[config.mk]
export PLATFORM = ihp-sg13g2
export DESIGN_NAME = sender_ok_ser_flat
export DESIGN_NICKNAME = d
export VERILOG_FILES = /design/src/rtl/sender_ok_ser_pkg.sv /design/src/rtl/sender_ok_ser_if.sv /design/src/rtl/sender_ok_ser_tx_msg_rom.sv /design/src/rtl/sender_ok_ser.sv /design/src/flat_wrapper.sv
export SDC_FILE = /design/constraint.sdc
export NUM_CORES = 1
export LEC_CHECK = 0
export BUFFER_PORTS_ARGS = -buffer_cell sg13g2_buf_1
export CAP_MARGIN = 20
export CORE_MARGIN = 17
export CORE_UTILIZATION = 25
export CTS_CLUSTER_SIZE = 4
export DETAILED_ROUTE_END_ITERATION = 8
export HOLD_SLACK_MARGIN = 0.06
export PLACE_DENSITY = 0.4
export SYNTH_ARGS = -nofsm -noshare
export SYNTH_HDL_FRONTEND = slang
export SYNTH_SLANG_ARGS = --single-unit
[constraint.sdc]
create_clock -name iCLK -period 1.85 [get_ports iCLK]
set_clock_uncertainty 0.15 [all_clocks]
set_input_delay 0.4625 -clock iCLK [delete_from_list [all_inputs] [get_ports iCLK]]
set_output_delay 0.4625 -clock iCLK [all_outputs]
set_load 0.02 [all_outputs]
[src/rtl/sender_ok_ser_pkg.sv]
// Shared constants for the response-string sender and its receiver counterpart:
// FSM state codes, string bytes and string lengths.
package sender_ok_ser_pkg;

  typedef enum logic [2:0] {
    IDLE  = 3'd0,
    LOAD  = 3'd1,
    START = 3'd2,
    WAIT  = 3'd3,
    DONE  = 3'd4
  } state_e;

  localparam logic [2:0] MSG_OK_LEN  = 3'd4;
  localparam logic [2:0] MSG_ERR_LEN = 3'd7;

  localparam logic [7:0] MSG_OK  [0:3] = '{8'h4F, 8'h4B, 8'h0D, 8'h0A};
  localparam logic [7:0] MSG_ERR [0:6] = '{8'h45, 8'h52, 8'h52, 8'h4F, 8'h52, 8'h0D, 8'h0A};

  function automatic logic [2:0] msg_len(input logic sel);
    return sel ? MSG_ERR_LEN : MSG_OK_LEN;
  endfunction

endpackage

[src/rtl/sender_ok_ser_if.sv]
// Request/UART-byte handshake bundle between the sender and its environment.
interface sender_ok_ser_if;
  logic       send_req;
  logic       msg_sel;
  logic       SEND_END;
  logic [7:0] txd;
  logic       SEND_START;
  logic       busy;
  logic       send_done;
  logic       send_err;

  modport master (
    output send_req, msg_sel, SEND_END,
    input  txd, SEND_START, busy, send_done, send_err
  );

  modport slave (
    input  send_req, msg_sel, SEND_END,
    output txd, SEND_START, busy, send_done, send_err
  );
endinterface

[src/rtl/sender_ok_ser_tx_msg_rom.sv]
// Combinational string ROM: byte at (sel, index) and the selected string length.
module tx_msg_rom
  import sender_ok_ser_pkg::*;
(
  input  logic       sel_i,
  input  logic [2:0] index_i,
  output logic [7:0] byte_o,
  output logic [2:0] len_o
);

  always_comb begin
    len_o  = msg_len(sel_i);
    byte_o = 8'h00;
    if (index_i < len_o) begin
      byte_o = sel_i ? MSG_ERR[index_i] : MSG_OK[index_i[1:0]];
    end
  end

endmodule

[src/rtl/sender_ok_ser.sv]
// Sends "OK\r\n" or "ERROR\r\n" one byte at a time through a UART byte transmitter,
// with a per-byte timeout.
//
// state | meaning
// IDLE  | waiting for send_req
// LOAD  | register txd from ROM
// START | SEND_START pulse high
// WAIT  | waiting for SEND_END, timeout counter running
// DONE  | send_done pulse high
module sender_ok_ser
  import sender_ok_ser_pkg::*;
#(
  parameter logic [15:0] TIMEOUT_CYC = 16'd50000
) (
  input  logic           iCLK,
  input  logic           RST_n,
  sender_ok_ser_if.slave bus
);

  state_e      state_q;
  logic        sel_q;
  logic [2:0]  idx_q, idx_d;
  logic [15:0] cnt_q, cnt_d;
  logic [7:0]  txd_q;
  logic        send_start_q, busy_q, send_done_q, send_err_q;

  logic [7:0]  rom_byte;
  logic [2:0]  rom_len;
  logic        last_byte;
  logic        expired;

  tx_msg_rom u_rom (
    .sel_i   (sel_q),
    .index_i (idx_q),
    .byte_o  (rom_byte),
    .len_o   (rom_len)
  );

  assign last_byte = (idx_q == rom_len - 3'd1);
  assign idx_d     = last_byte ? idx_q : idx_q + 3'd1;
  assign cnt_d     = cnt_q + 16'd1;
  // The SEND_START cycle is the first counted cycle of the byte's budget.
  assign expired   = (cnt_q >= TIMEOUT_CYC - 16'd1);

  always_ff @(posedge iCLK or negedge RST_n) begin
    if (!RST_n) begin
      state_q      <= IDLE;
      sel_q        <= 1'b0;
      idx_q        <= 3'd0;
      cnt_q        <= 16'd0;
      txd_q        <= 8'h00;
      send_start_q <= 1'b0;
      busy_q       <= 1'b0;
      send_done_q  <= 1'b0;
      send_err_q   <= 1'b0;
    end else begin
      send_start_q <= 1'b0;
      send_done_q  <= 1'b0;
      send_err_q   <= 1'b0;
      case (state_q)
        IDLE: begin
          if (bus.send_req) begin
            sel_q   <= bus.msg_sel;
            idx_q   <= 3'd0;
            busy_q  <= 1'b1;
            state_q <= LOAD;
          end
        end
        LOAD: begin
          txd_q        <= rom_byte;
          cnt_q        <= 16'd0;
          send_start_q <= 1'b1;
          state_q      <= START;
        end
        START: begin
          cnt_q   <= cnt_d;
          state_q <= WAIT;
        end
        WAIT: begin
          // SEND_END has priority over an expiring timeout.
          if (bus.SEND_END) begin
            if (last_byte) begin
              send_done_q <= 1'b1;
              state_q     <= DONE;
            end else begin
              idx_q   <= idx_d;
              state_q <= LOAD;
            end
          end else if (expired) begin
            send_err_q <= 1'b1;
            busy_q     <= 1'b0;
            state_q    <= IDLE;
          end else begin
            cnt_q <= cnt_d;
          end
        end
        DONE: begin
          busy_q  <= 1'b0;
          state_q <= IDLE;
        end
        default: begin
          busy_q  <= 1'b0;
          state_q <= IDLE;
        end
      endcase
    end
  end

  assign bus.txd        = txd_q;
  assign bus.SEND_START = send_start_q;
  assign bus.busy       = busy_q;
  assign bus.send_done  = send_done_q;
  assign bus.send_err   = send_err_q;

endmodule
[src/flat_wrapper.sv]
// flat-port wrapper written by rule: the top's interface ports become plain ports
module sender_ok_ser_flat import sender_ok_ser_pkg::*;
#(
  parameter logic [15:0] TIMEOUT_CYC = 16'd50000
)
  (iCLK, RST_n, bus_send_req, bus_msg_sel, bus_SEND_END, bus_txd, bus_SEND_START, bus_busy, bus_send_done, bus_send_err);
  sender_ok_ser_if bus_i ();
  input  logic iCLK;
  input  logic RST_n;
  input wire logic [$bits(bus_i.send_req)-1:0] bus_send_req;
  input wire logic [$bits(bus_i.msg_sel)-1:0] bus_msg_sel;
  input wire logic [$bits(bus_i.SEND_END)-1:0] bus_SEND_END;
  output wire logic [$bits(bus_i.txd)-1:0] bus_txd;
  output wire logic [$bits(bus_i.SEND_START)-1:0] bus_SEND_START;
  output wire logic [$bits(bus_i.busy)-1:0] bus_busy;
  output wire logic [$bits(bus_i.send_done)-1:0] bus_send_done;
  output wire logic [$bits(bus_i.send_err)-1:0] bus_send_err;
  assign bus_i.send_req = bus_send_req;
  assign bus_i.msg_sel = bus_msg_sel;
  assign bus_i.SEND_END = bus_SEND_END;
  assign bus_txd = bus_i.txd;
  assign bus_SEND_START = bus_i.SEND_START;
  assign bus_busy = bus_i.busy;
  assign bus_send_done = bus_i.send_done;
  assign bus_send_err = bus_i.send_err;
  sender_ok_ser #(.TIMEOUT_CYC(TIMEOUT_CYC)) u_core (.iCLK(iCLK), .RST_n(RST_n), .bus(bus_i));
endmodule
; ---- Word level (Yosys, flattened, before mapping)
; Memories as Yosys holds them, arrays and structs flattened.
; Index checks and enable logic that the tools add are counted.
[totals]
reg_bits = 35
rom_bits = 64
output_inout_bits = 12
mem_count = 1
[mem_list]
columns = name, words, word_bits, read_ports, rd_ports_with_merged_regs, wr, line_no
row1 = (name not given), 8, 8, 1, 0, 0, sender_ok_ser_tx_msg_rom.sv:15  ; byte_o = sel_i ? MSG_ERR[index_i] : MSG_OK[index_i[1:0]];
[classes]
addsub = 3
order_cmp = 4
n_eq_ne = 11
mux = 31
n_bitwise = 3
reduce_logical = 9
[op_table]
columns = cell, n
row1 = two-way mux 8 bit, 6
row2 = one-hot mux 16 bit (3 select lines), 1
row3 = two-way mux 16 bit, 2
row4 = two-way mux 3 bit, 7
row5 = adder 16 x 1 -> 16 bit (second input constant), 1
row6 = binary-select mux 8 bit (select 2 bit), 1
row7 = greater-or-equal comparator 16 bit (second input constant), 1
row8 = one-hot mux 3 bit (4 select lines), 1
row9 = two-way mux 1 bit, 10
row10 = inequality test 2 bit (second input constant), 5
row11 = AND reduction 4 bit, 2
row12 = == test 3 x 2 -> 1 bit (second input constant), 2
row13 = one-hot mux 3 bit (2 select lines), 1
row14 = greater-or-equal comparator 4 bit (second input constant), 1
row15 = NOT 3 -> 4 bit, 1
row16 = AND reduction 2 bit, 2
row17 = adder 3 x 1 -> 3 bit (second input constant), 1
row18 = == test 3 x 1 -> 1 bit (second input constant), 1
row19 = == test 3 bit, 1
row20 = greater-or-equal comparator 3 bit (second input constant), 1
row21 = logical NOT 3 bit, 1
row22 = less-than comparator 3 bit, 1
row23 = inequality test 3 x 2 -> 1 bit (second input constant), 1
row24 = NOT 2 -> 3 bit, 1
row25 = 9 further kinds, 9

; ---- Logic depth before layout (Yosys ltp)
; Gate-level depths: netlist of run 1.
[depth]
ltp_word = 6
depth_mapped = 8
ltp_nobuf = 6

; ---- Modules after synthesis
; A second synthesis of run 1 with hierarchy kept.
[hier_totals]
cells_unflattened = 231
hier_area_um2 = 3821.1
[modules_own_cells]
columns = module, n_inst, cells_each, area_each_um2, seq_area_each_um2
row1 = sender_ok_ser, 1, 200, 3556.2, 1714.6
row2 = tx_msg_rom, 1, 31, 264.9, 0.0

; ---- Least setup slack after synthesis of run 1
; Ideal clock, no wire load.
[synth_path]
path_type = register to register
startpoint = register u_core.cnt_q[0]
endpoint = register u_core.cnt_q[15]
t_arrival_ns = 1.159
required_ns = 1.577
setup_slack_ns = 0.418
stages_incl_launch_ff = 7
path_buffers = 0
period_less_slack_ns = 1.432
cell_sequence = dfrbpq_1 -> nand4_1 -> nor4_2 -> and4_1 -> a21oi_1 -> o21ai_1 -> o21ai_1
[synth_between]
elab_chain_cells = 4
word_cells_on_any_way = 7
cone_classes = add/sub: 1 / order compare: 1 / eq/ne: 1 / mux: 3 / reduce/logical: 1
[synth_lines]
columns = item, line_no
row1 = from (decl), sender_ok_ser.sv:23  ; logic [15:0] cnt_q, cnt_d;
row2 = from (signal assigned), sender_ok_ser.sv:76  ; cnt_q <= cnt_d;
row3 = from (signal assigned), sender_ok_ser.sv:94  ; cnt_q <= cnt_d;
row4 = adder 16 x 1 -> 16 bit, sender_ok_ser.sv:41  ; assign cnt_d = cnt_q + 16'd1;
row5 = two-way mux 16 bit, sender_ok_ser.sv:89  ; end else if (expired) begin
row6 = two-way mux 16 bit, sender_ok_ser.sv:81  ; if (bus.SEND_END) begin
row7 = one-hot mux 16 bit (3 select lines), sender_ok_ser.sv:60  ; case (state_q)
; Parallel ways exist; a longest one is shown, timed or not. The select of a mux whose other input is x is not followed.
; A chain may end at the register's enable or synchronous reset.

; ---- Final worst setup path of run 1
[layout_path]
startpoint = register u_core.state_q[1]
endpoint = register u_core.cnt_q[2]
[layout_between]
elab_chain_cells = 3
word_cells_on_any_way = 8
cone_classes = eq/ne: 5 / mux: 1 / reduce/logical: 2
[layout_lines]
columns = item, line_no
row1 = from (decl), sender_ok_ser.sv:20  ; state_e state_q;
row2 = from (signal assigned), sender_ok_ser.sv:47  ; state_q <= IDLE;
row3 = from (signal assigned), sender_ok_ser.sv:66  ; state_q <= LOAD;
row4 = from (signal assigned), sender_ok_ser.sv:73  ; state_q <= START;
row5 = == test 3 x 2 -> 1 bit / == test 3 x 1 -> 1 bit (equally long branches), sender_ok_ser.sv:60
row6 = inequality test 2 bit (no source line) / nonzero test 3 bit (equally long branches), n/a
row7 = AND reduction 3 bit (no source line), n/a
; Parallel ways exist; a longest one is shown, timed or not.

==> results of run 1 <==
==> final cells by class <==
class | count | area (um2)
Timing Repair Buffer | 33 | 241
Sequential cell | 33 | 1620
Fill cell | 886 | 8900
Inverter | 14 | 76.2
Multi-Input combinational cell | 159 | 1500
Tie cell | 2 | 14.5
Clock inverter | 7 | 38.1
Clock buffer | 9 | 131
==> sequential cells by signal, indices dropped and copies added (netlist names) <==
name,flops
u_core.cnt_q,16
u_core.bus.txd,6
u_core.idx_q,3
u_core.state_q,3
u_core.bus.SEND_START,1
u_core.bus.busy,1
u_core.bus.send_done,1
u_core.bus.send_err,1
u_core.sel_q,1
==> Yosys cell counts, drive strengths merged <==
| library cell | count | area, um2 |
|---|---|---|
| nand2 | 14 | 102 |
| a21o | 2 | 25.4 |
| a22oi | 3 | 32.5 |
| nor4 | 3 | 54.4 |
| nor3 | 4 | 36.3 |
| and2 | 7 | 63.5 |
| a21oi | 21 | 191 |
| nand2b | 6 | 54.4 |
| inv | 14 | 76.2 |
| nand3 | 16 | 145 |
| o21ai | 38 | 345 |
| dfrbpq | 33 | 1620 |
| nor2b | 1 | 9.07 |
| and4 | 1 | 14.5 |
| nand3b | 1 | 12.7 |
| xor2 | 1 | 14.5 |
| and3 | 2 | 25.4 |
| or3 | 1 | 12.7 |
| nand4 | 3 | 32.7 |
| a221oi | 2 | 29.0 |
| nor2 | 27 | 196 |
| mux2 | 6 | 109 |
| tielo | 1 | 7.26 |
| buf | 12 | 92.5 |
==> power groups by stage <==
stage	clock network (mW)	logic, mW	registers [mW]
2_1_floorplan	0	0.559	1.33
3_3_place_gp	0	0.797	1.33
3_5_place_dp	0	0.794	1.33
4_1_cts	0.397	0.799	1.32
5_1_grt	0.431	0.900	1.34
6_report	0.378	0.788	1.32
==> logic make-up after synthesis <==
logic type                after synthesis  share of synthesized area
and+or+nand+nor                        86                      0.230
muxes                                   6                     0.0330
other                                   1                    0.00220
AOI/OAI and AO/OA                      66                      0.189
buffers and inverters                  26                     0.0512
DFF                                    33                      0.490
xor gates and xnor gates                1                    0.00440
==> path summary, 6_finish.rpt <==
check | cells past startpoint | start | endpoint
max | 7 | u_core.state_q[1] | u_core.cnt_q[2]
min | 2 | u_core.bus.txd[2] | u_core.bus.txd[2]
max reg2reg | 7 | u_core.state_q[1] | u_core.cnt_q[2]
min reg2reg | 2 | u_core.bus.txd[2] | u_core.bus.txd[2]
max in group asynchronous | 2 | RST_n | u_core.bus.send_done
min in group asynchronous | 1 | RST_n | u_core.cnt_q[0]
==> through the flow <==
stage               setup slack, ns  instance area (um2)  hold WS (ns)  instances  utilization
floorplan                     0.418                 3300         0.122        220            -
global placement              0.254                 3450         0.143        241        0.276
detailed placement            0.213                 3450         0.143        241        0.276
CTS                           0.265                 3620         0.156        257        0.289
global route                  0.125                 3620         0.172        257        0.289
finish                        0.262                 3620         0.153        257        0.289
==> metal layers <==
layer,vias to the layer above,GRT usage,part of all wire
Metal1,853,-,-
Metal2,699,0.104,0.56
Metal3,9,0.0704,0.44
Metal4,0,0,0.0024
Metal5,-,0,0
==> worst max-delay path: stages, from the launching register on <==
cell and delay, ns:
dfrbpq_1 0.25, nor2b_1 0.15, nand2_1 0.17, nor4_2 0.19, a21o_1 0.20, buf_1 0.15, nand3_1 0.10, o21ai_1 0.09
==> reports/summary.txt, run 1 <==
Setup Viol. Count Final: 0
CP Data Arrival Time: 1.53 ns
Critical path capture point type: flip-flop
H-tree levels: 3
Initial antenna violation count: 0
Clock Latency Late Sink: 0.23 ns
Most common cell after layout, fill and taps aside: o21ai_1
Sw Ratio: 0.318
Hold Fails Final Rpt: 0
Max-cap violations: 0
Initial core utilization: 0.263
GRT overflow: 0
Largest net degree at the start of global routing: 9
Root Driver: buf_4
P&R area growth vs syn: 9.85%
Most frequent cells in the layout: o21ai_1 (38), dfrbpq_1 (33), buf_1 (32)
I/O pin count: 17
Flops & latches, synth: 33
Comb power frac: 0.317
Sequential share of power: 0.530
First-pass GRT wire length: 10400 um
Syn avg cell area: 15.1 um2
Final wirelength: 6320 um
Max Clock Freq: 630 MHz
Post-CTS sizing: 0
ANT nets after route: 0
DRC: 0
Netlist cell types: 26
PwrDens: 686 nW/um2
Via density per instance: 6.07
Slew Limit Fails: 0
Worst-margin pin slew: 0.292 ns
Post-layout min period: 1.59 ns
GRT Util Overall: 0.0427
Setup TNS: 0 ns
Hpwl dp: 4790 um
Share of cells above drive strength 1: 0.0467
Yosys warnings: 1
CTS Buffer Depth: 2
NumNets Final: 257
Die width: 149 um
Detailed router's first-iteration violation count: 56
Int Pwr: 1.69 mW
Tot Pwr: 2.48 mW
Outcome: complete, no violations
Clk slew on worst S/H paths: 0.04 ns
FF-to-FF setup slack: 0.26 ns
Vias in the first global route: 1633
Pre-antenna DRT Iters: 4
DR vias: 1561
Chip Height: 149 um
Peak supply drop: 4950 uV
Relative slew slack: 0.883
Die Footprint: 22200 um2
# Taps: 0
Clk pwr share: 0.152
Post-CTS Setup Bufs: 0
Crit Path Class: reg2reg
FP Rows: 29
CTS tree: built
Antenna fix cells: 0
Worst setup SP type: flip-flop
Worst-path fanout max: 7
Cells after Synth: 219
# hold bufs at CTS: 0
CTS Sinks: 33
Pins over their fanout limit: 0
Sw power: 0.790 mW
Final Cycle Share: 0.858
WL Metal3: 2790 um
PortBufs: 14
Worst Hold Class: reg2reg
GPL Wtd Cong: 0.453
Core Area: 12500 um2
Wl on Metal2: 3520 um
Seq/Total Area, Yosys: 0.490
Leakage power total: 561 nW
Mapped Area: 3300 um2
Drt wl/cell: 24.6 um
CTS buffer count: 9
Metal4 WL: 15 um
Critical path required time: 1.80 ns
RSZ-0062 raised after global routing: false
Power figures use the tool's default switching activity.
==> run 2, diff against run 1 <==
- ABC_AREA: default -> 1
- REMOVE_ABC_BUFFERS: default -> 1
==> run 2 against run 1 <==
Compared with the run above:
- via count fell by 9.4%
- first-iteration DRC count rose by 45%
- fmax fell by 1.7%
- total power fell by 0.55%
- sequential share of layout area rose by 2.6 points
- critical path depth rose by 3
- worst setup slack got worse by 0.028 ns
- synthesized area fell by 7.1%
- largest power group unchanged
- critical endpoint is now u_core.cnt_q[15]
- clock-buffer cell count did not move
- final cell count fell by 2.3%
- core utilization rose by 0.40 points
==> reports/summary.txt, run 2 <==
Outcome: complete, no violations
Drt wl/cell: 21.2 um
Tot Pwr: 2.47 mW
Max stage delay on crit path: 0.21 ns
Root Driver: buf_4
Top cells by area, synth: dfrbpq_1 (53%), nand2_1 (6.2%), inv_1 (6.0%)
Critical path required time: 1.81 ns
Share of cells above drive strength 1: 0.0876
PwrDens: 721 nW/um2
Pins over their fanout limit: 0
Post-synth top cells: inv_1 (34), dfrbpq_1 (33), nand2_1 (26), nor2_1 (25), o21ai_1 (20)
Via density per instance: 5.63
Yosys warnings: 1
Largest Register: u_core.cnt_q
Crit Path Class: reg2reg
WHS: 0.141 ns
First-pass GRT wire length: 8850 um
I/O pin count: 17
Chip Height: 145 um
Initial antenna violation count: 0
Setup TNS: 0 ns
Top_reg_cell synth: dfrbpq_1
Final wirelength: 5320 um
Leading area contributor after synthesis: dfrbpq_1
Setup Viol. Count Final: 0
# Taps: 0
Relative slew slack: 0.904
Worst setup SP type: flip-flop
Critical path capture point type: flip-flop
GPL Wtd Cong: 0.458
GRT Util Overall: 0.0384
Most common cell after layout, fill and taps aside: inv_1
Die width: 145 um
Worst-path cell chain: nand2_2, nor3_2, nand3_1, nor3_2, nand3_1, nor3_2, nand3_1, nor2_1, nand2_1, nand2_2
Setup ws final: 0.234 ns
Initial core utilization: 0.262
Die Footprint: 20900 um2
NumNets Final: 251
Syn avg cell area: 14.7 um2
Worst-path fanout max: 4
PortBufs: 14
Place WS: 0.228 ns
Count leader, synth: inv_1
Largest net degree at the start of global routing: 9
Pre-antenna DRT Iters: 4
Vias in the first global route: 1542
Max Clock Freq: 619 MHz
Leakage power total: 521 nW
Post-layout min period: 1.62 ns
RSZ-0062 raised after global routing: false
P&R area growth vs syn: 11.8%
Post-layout instance area: 3430 um2
Clock Latency Late Sink: 0.23 ns
Peak supply drop: 5220 uV
ANT nets after route: 0
Detailed router's first-iteration violation count: 81
Clk slew on worst S/H paths: 0.04 ns
Yosys top cell area share: 0.528
Mapped Area: 3060 um2
Max reg flops: 16
Hold Fails Final Rpt: 0
Final Cycle Share: 0.873
Most frequent cells in the layout: inv_1 (41), dfrbpq_1 (33), buf_1 (28)
Flops & latches, synth: 33
FP Rows: 28
Worst-margin pin slew: 0.242 ns
CTS Buffer Depth: 2
Cell area after placement: 3240 um2
Cells after Synth: 209
CTS buffer count: 9
CTS tree: built
DRC: 0
Worst-path cell with the longest stage delay: dfrbpq_1
Max-cap violations: 0
Worst Hold Class: reg2reg
Hpwl dp: 4000 um
Antenna fix cells: 0
GRT overflow: 0
Seq/Total Area, Yosys: 0.528
CTS Sinks: 33
Slew Limit Fails: 0
Core Area: 11700 um2
DR vias: 1414
Netlist cell types: 23
H-tree levels: 3
CP Data Arrival Time: 1.58 ns
-- run 2: layer usage --
layer	up-vias	global-route usage	wire length (um)
Metal4	0	0	14
Metal3	4	0.0691	2610
Metal1	782	-	-
Metal5	-	0	0
Metal2	628	0.0863	2690
-- run 2: stage by stage --
| step | std cells | util |
|---|---|---|
| after floorplan | 205 | - |
| after global placement | 233 | 0.277 |
| after detailed placement | 233 | 0.277 |
| after CTS | 249 | 0.292 |
| after global routing | 251 | 0.293 |
| final | 251 | 0.293 |
-- run 2: final timing paths --
kind                       slack, ns              start  cells past startpoint           endpoint
min in group asynchronous       0.43              RST_n                      1    u_core.cnt_q[6]
hold / removal                  0.14  u_core.bus.txd[1]                      2  u_core.bus.txd[1]
setup / recovery                0.23    u_core.cnt_q[0]                     10   u_core.cnt_q[15]
hold reg to reg                 0.14  u_core.bus.txd[1]                      2  u_core.bus.txd[1]
setup reg to reg                0.23    u_core.cnt_q[0]                     10   u_core.cnt_q[15]
max in group asynchronous       0.81              RST_n                      2  u_core.bus.txd[0]
-- run 2: worst max-delay path, delay by kind of cell (launching register included) --
kind             cells  cell delay [ns]
flip-flops           1             0.21
AND/OR/NAND/NOR     10             1.13
-- run 2: report_power, final --
| part | internal, mW | total, mW | switching (mW) |
|---|---|---|---|
| Combinational | 0.271 | 0.782 | 0.510 |
| Clock | 0.190 | 0.379 | 0.189 |
| Sequential | 1.24 | 1.31 | 0.0722 |
| Total | 1.70 | 2.47 | 0.771 |
-- run 2: cell families after synthesis --
group           after synthesis  synth area share
other cells                   1           0.00237
buf+inv                      40            0.0758
simple gates                 89             0.252
compound gates               45             0.137
xor+xnor                      1           0.00474
flops                        33             0.528
-- run 2: layout make-up --
| cell class | instances | area [um2] |
|---|---|---|
| Clock inverter | 7 | 38.1 |
| Timing Repair Buffer | 30 | 227 |
| Clock buffer | 9 | 131 |
| Tie cell | 2 | 14.5 |
| Fill cell | 826 | 8260 |
| Sequential cell | 33 | 1620 |
| Inverter | 35 | 192 |
| Multi-Input combinational cell | 135 | 1210 |
-- run 2: timing repair --
item                                   4_1_cts  5_1_grt
setup buffers                                0        2
hold buffers                                 0        0
setup endpoints to repair                    0        2
endpoints found under the hold margin        0        0
resized for setup                            0        0
==> run 3, diff against run 2 <==
- CTS_BUF_LIST: default -> sg13g2_buf_8
==> run 3 against run 2 <==
Compared with the run above:
- critical path depth is the same
- design area grew 2.4%
- clock power grew 55%
- combinational power is essentially flat
- critical endpoint unchanged
==> reports/summary.txt, run 3 (synthesis results as in run 2) <==
CTS buffer count: 9
# Taps: 0
FP Rows: 28
I/O pin count: 17
Vias in the first global route: 1541
Pins over their fanout limit: 0
Worst Hold Class: reg2reg
Hold Path Stages: 2
GRT Util Overall: 0.0390
Initial antenna violation count: 0
WP depth: 10
Relative slew slack: 0.906
Final Cycle Share: 0.870
Outcome: complete, no violations
Die Footprint: 20900 um2
Worst Setup SP: u_core.cnt_q[0]
Max Clock Freq: 621 MHz
CP Data Arrival Time: 1.52 ns
Largest Register: u_core.cnt_q
Worst-margin pin slew: 0.235 ns
Crit Path Class: reg2reg
Sw power: 0.803 mW
PwrDens: 765 nW/um2
Max-cap violations: 0
Post-CTS Setup Bufs: 0
Clk slew on worst S/H paths: 0.03 ns
Buf+Inv Stages, Crit Path: 0
Leakage power total: 520 nW
Hpwl dp: 4000 um
Sw Ratio: 0.299
RSZ-0062 raised after global routing: false
Clk pwr share: 0.219
CTS tree: built
PortBufs: 14
Chip Height: 145 um
Clock Latency Late Sink: 0.17 ns
DR vias: 1433
Max reg flops: 16
CP delay by family, top: simple AND/OR/NAND/NOR gates
Drt wl/cell: 21.5 um
GPL Wtd Cong: 0.458
Comb power frac: 0.292
Peak supply drop: 6580 uV
Critical path capture point type: flip-flop
Initial core utilization: 0.262
GRT overflow: 0
Post-layout min period: 1.61 ns
Share of cells above drive strength 1: 0.0876
Worst setup SP type: flip-flop
Critical path required time: 1.76 ns
# hold bufs at CTS: 0
Largest net degree at the start of global routing: 9
Core Area: 11700 um2
Setup TNS: 0 ns
Root Driver: buf_8
First-pass GRT wire length: 8930 um
Worst-path fanout max: 4
Worst-case reg-to-reg path depth: 10
Filler cells: 817
Sequential share of power: 0.489
NumNets Final: 251
RR Startpoint: u_core.cnt_q[0]
Antenna fix cells: 0
Post-CTS sizing: 0
CTS Buffer Depth: 2
P&R area growth vs syn: 14.5%
Via density per instance: 5.71
Slew Limit Fails: 0
Setup Viol. Count Final: 0
Beginning of the worst hold path: u_core.bus.txd[1]
H-tree levels: 3
Worst-path cell with the longest stage delay: dfrbpq_1
Multi-input gate area: 1210 um2
Max stage delay on crit path: 0.20 ns
Most frequent cells in the layout: inv_1 (41), dfrbpq_1 (33), buf_1 (28)
Detailed router's first-iteration violation count: 105
DRC: 0
Worst-path cell chain: nand2_2, nor3_2, nand3_1, nor3_2, nand3_1, nor3_2, nand3_1, nor2_1, nand2_1, nand2_2
CTS Sinks: 33
Die width: 145 um
Final wirelength: 5390 um
Pre-antenna DRT Iters: 4
Hold Fails Final Rpt: 0
ANT nets after route: 0
Tot Pwr: 2.68 mW
Most common cell after layout, fill and taps aside: inv_1
Int Pwr: 1.88 mW
FF+latch area: 1620 um2
run 3: worst paths after layout:
check,slack (ns),to
worst max-delay path,0.24,u_core.cnt_q[15]
worst min-delay path,0.14,u_core.bus.txd[1]
worst max register to register,0.24,u_core.cnt_q[15]
worst min register to register,0.14,u_core.bus.txd[1]
max in group asynchronous,0.76,u_core.bus.txd[0]
min in group asynchronous,0.48,u_core.cnt_q[15]
run 3: per-layer routing:
layer	vias to the layer above	routed length [um]	GRT usage
Metal4	0	46	0
Metal1	781	-	-
Metal2	638	2730	0.0926
Metal3	14	2610	0.0666
Metal5	-	0	0
run 3: metrics by stage:
stage	hold slack, ns	setup WS [ns]	utilization	cells	cell area, um2
floorplan	0.118	0.393	-	205	3030
global placement	0.131	0.261	0.277	233	3240
detailed placement	0.133	0.228	0.277	233	3240
CTS	0.142	0.221	0.299	249	3490
global route	0.160	0.0450	0.300	251	3510
finish	0.137	0.240	0.300	251	3510
run 3: worst register-to-register path, stage delays in order, from the launching register on:
cell and delay (ns):
dfrbpq_1 0.20, nand2_2 0.08, nor3_2 0.12, nand3_1 0.17, nor3_2 0.11, nand3_1 0.19
nor3_2 0.14, nand3_1 0.13, nor2_1 0.08, nand2_1 0.07, nand2_2 0.04
run 3: power groups by stage:
stage | combinational [mW] | clock [mW] | sequential (mW)
floorplan | 0.482 | 0 | 1.35
global placement | 0.799 | 0 | 1.32
detailed placement | 0.790 | 0 | 1.32
CTS | 0.794 | 0.604 | 1.32
global route | 0.893 | 0.640 | 1.33
finish | 0.783 | 0.588 | 1.31
run 3: final cells by class:
class,count,share of cell area
Clock inverter,7,0.0109
Timing Repair Buffer,30,0.0647
Sequential cell,33,0.461
Inverter,35,0.0548
Tie cell,2,0.00414
Clock buffer,9,0.0605
Multi-Input combinational cell,135,0.344
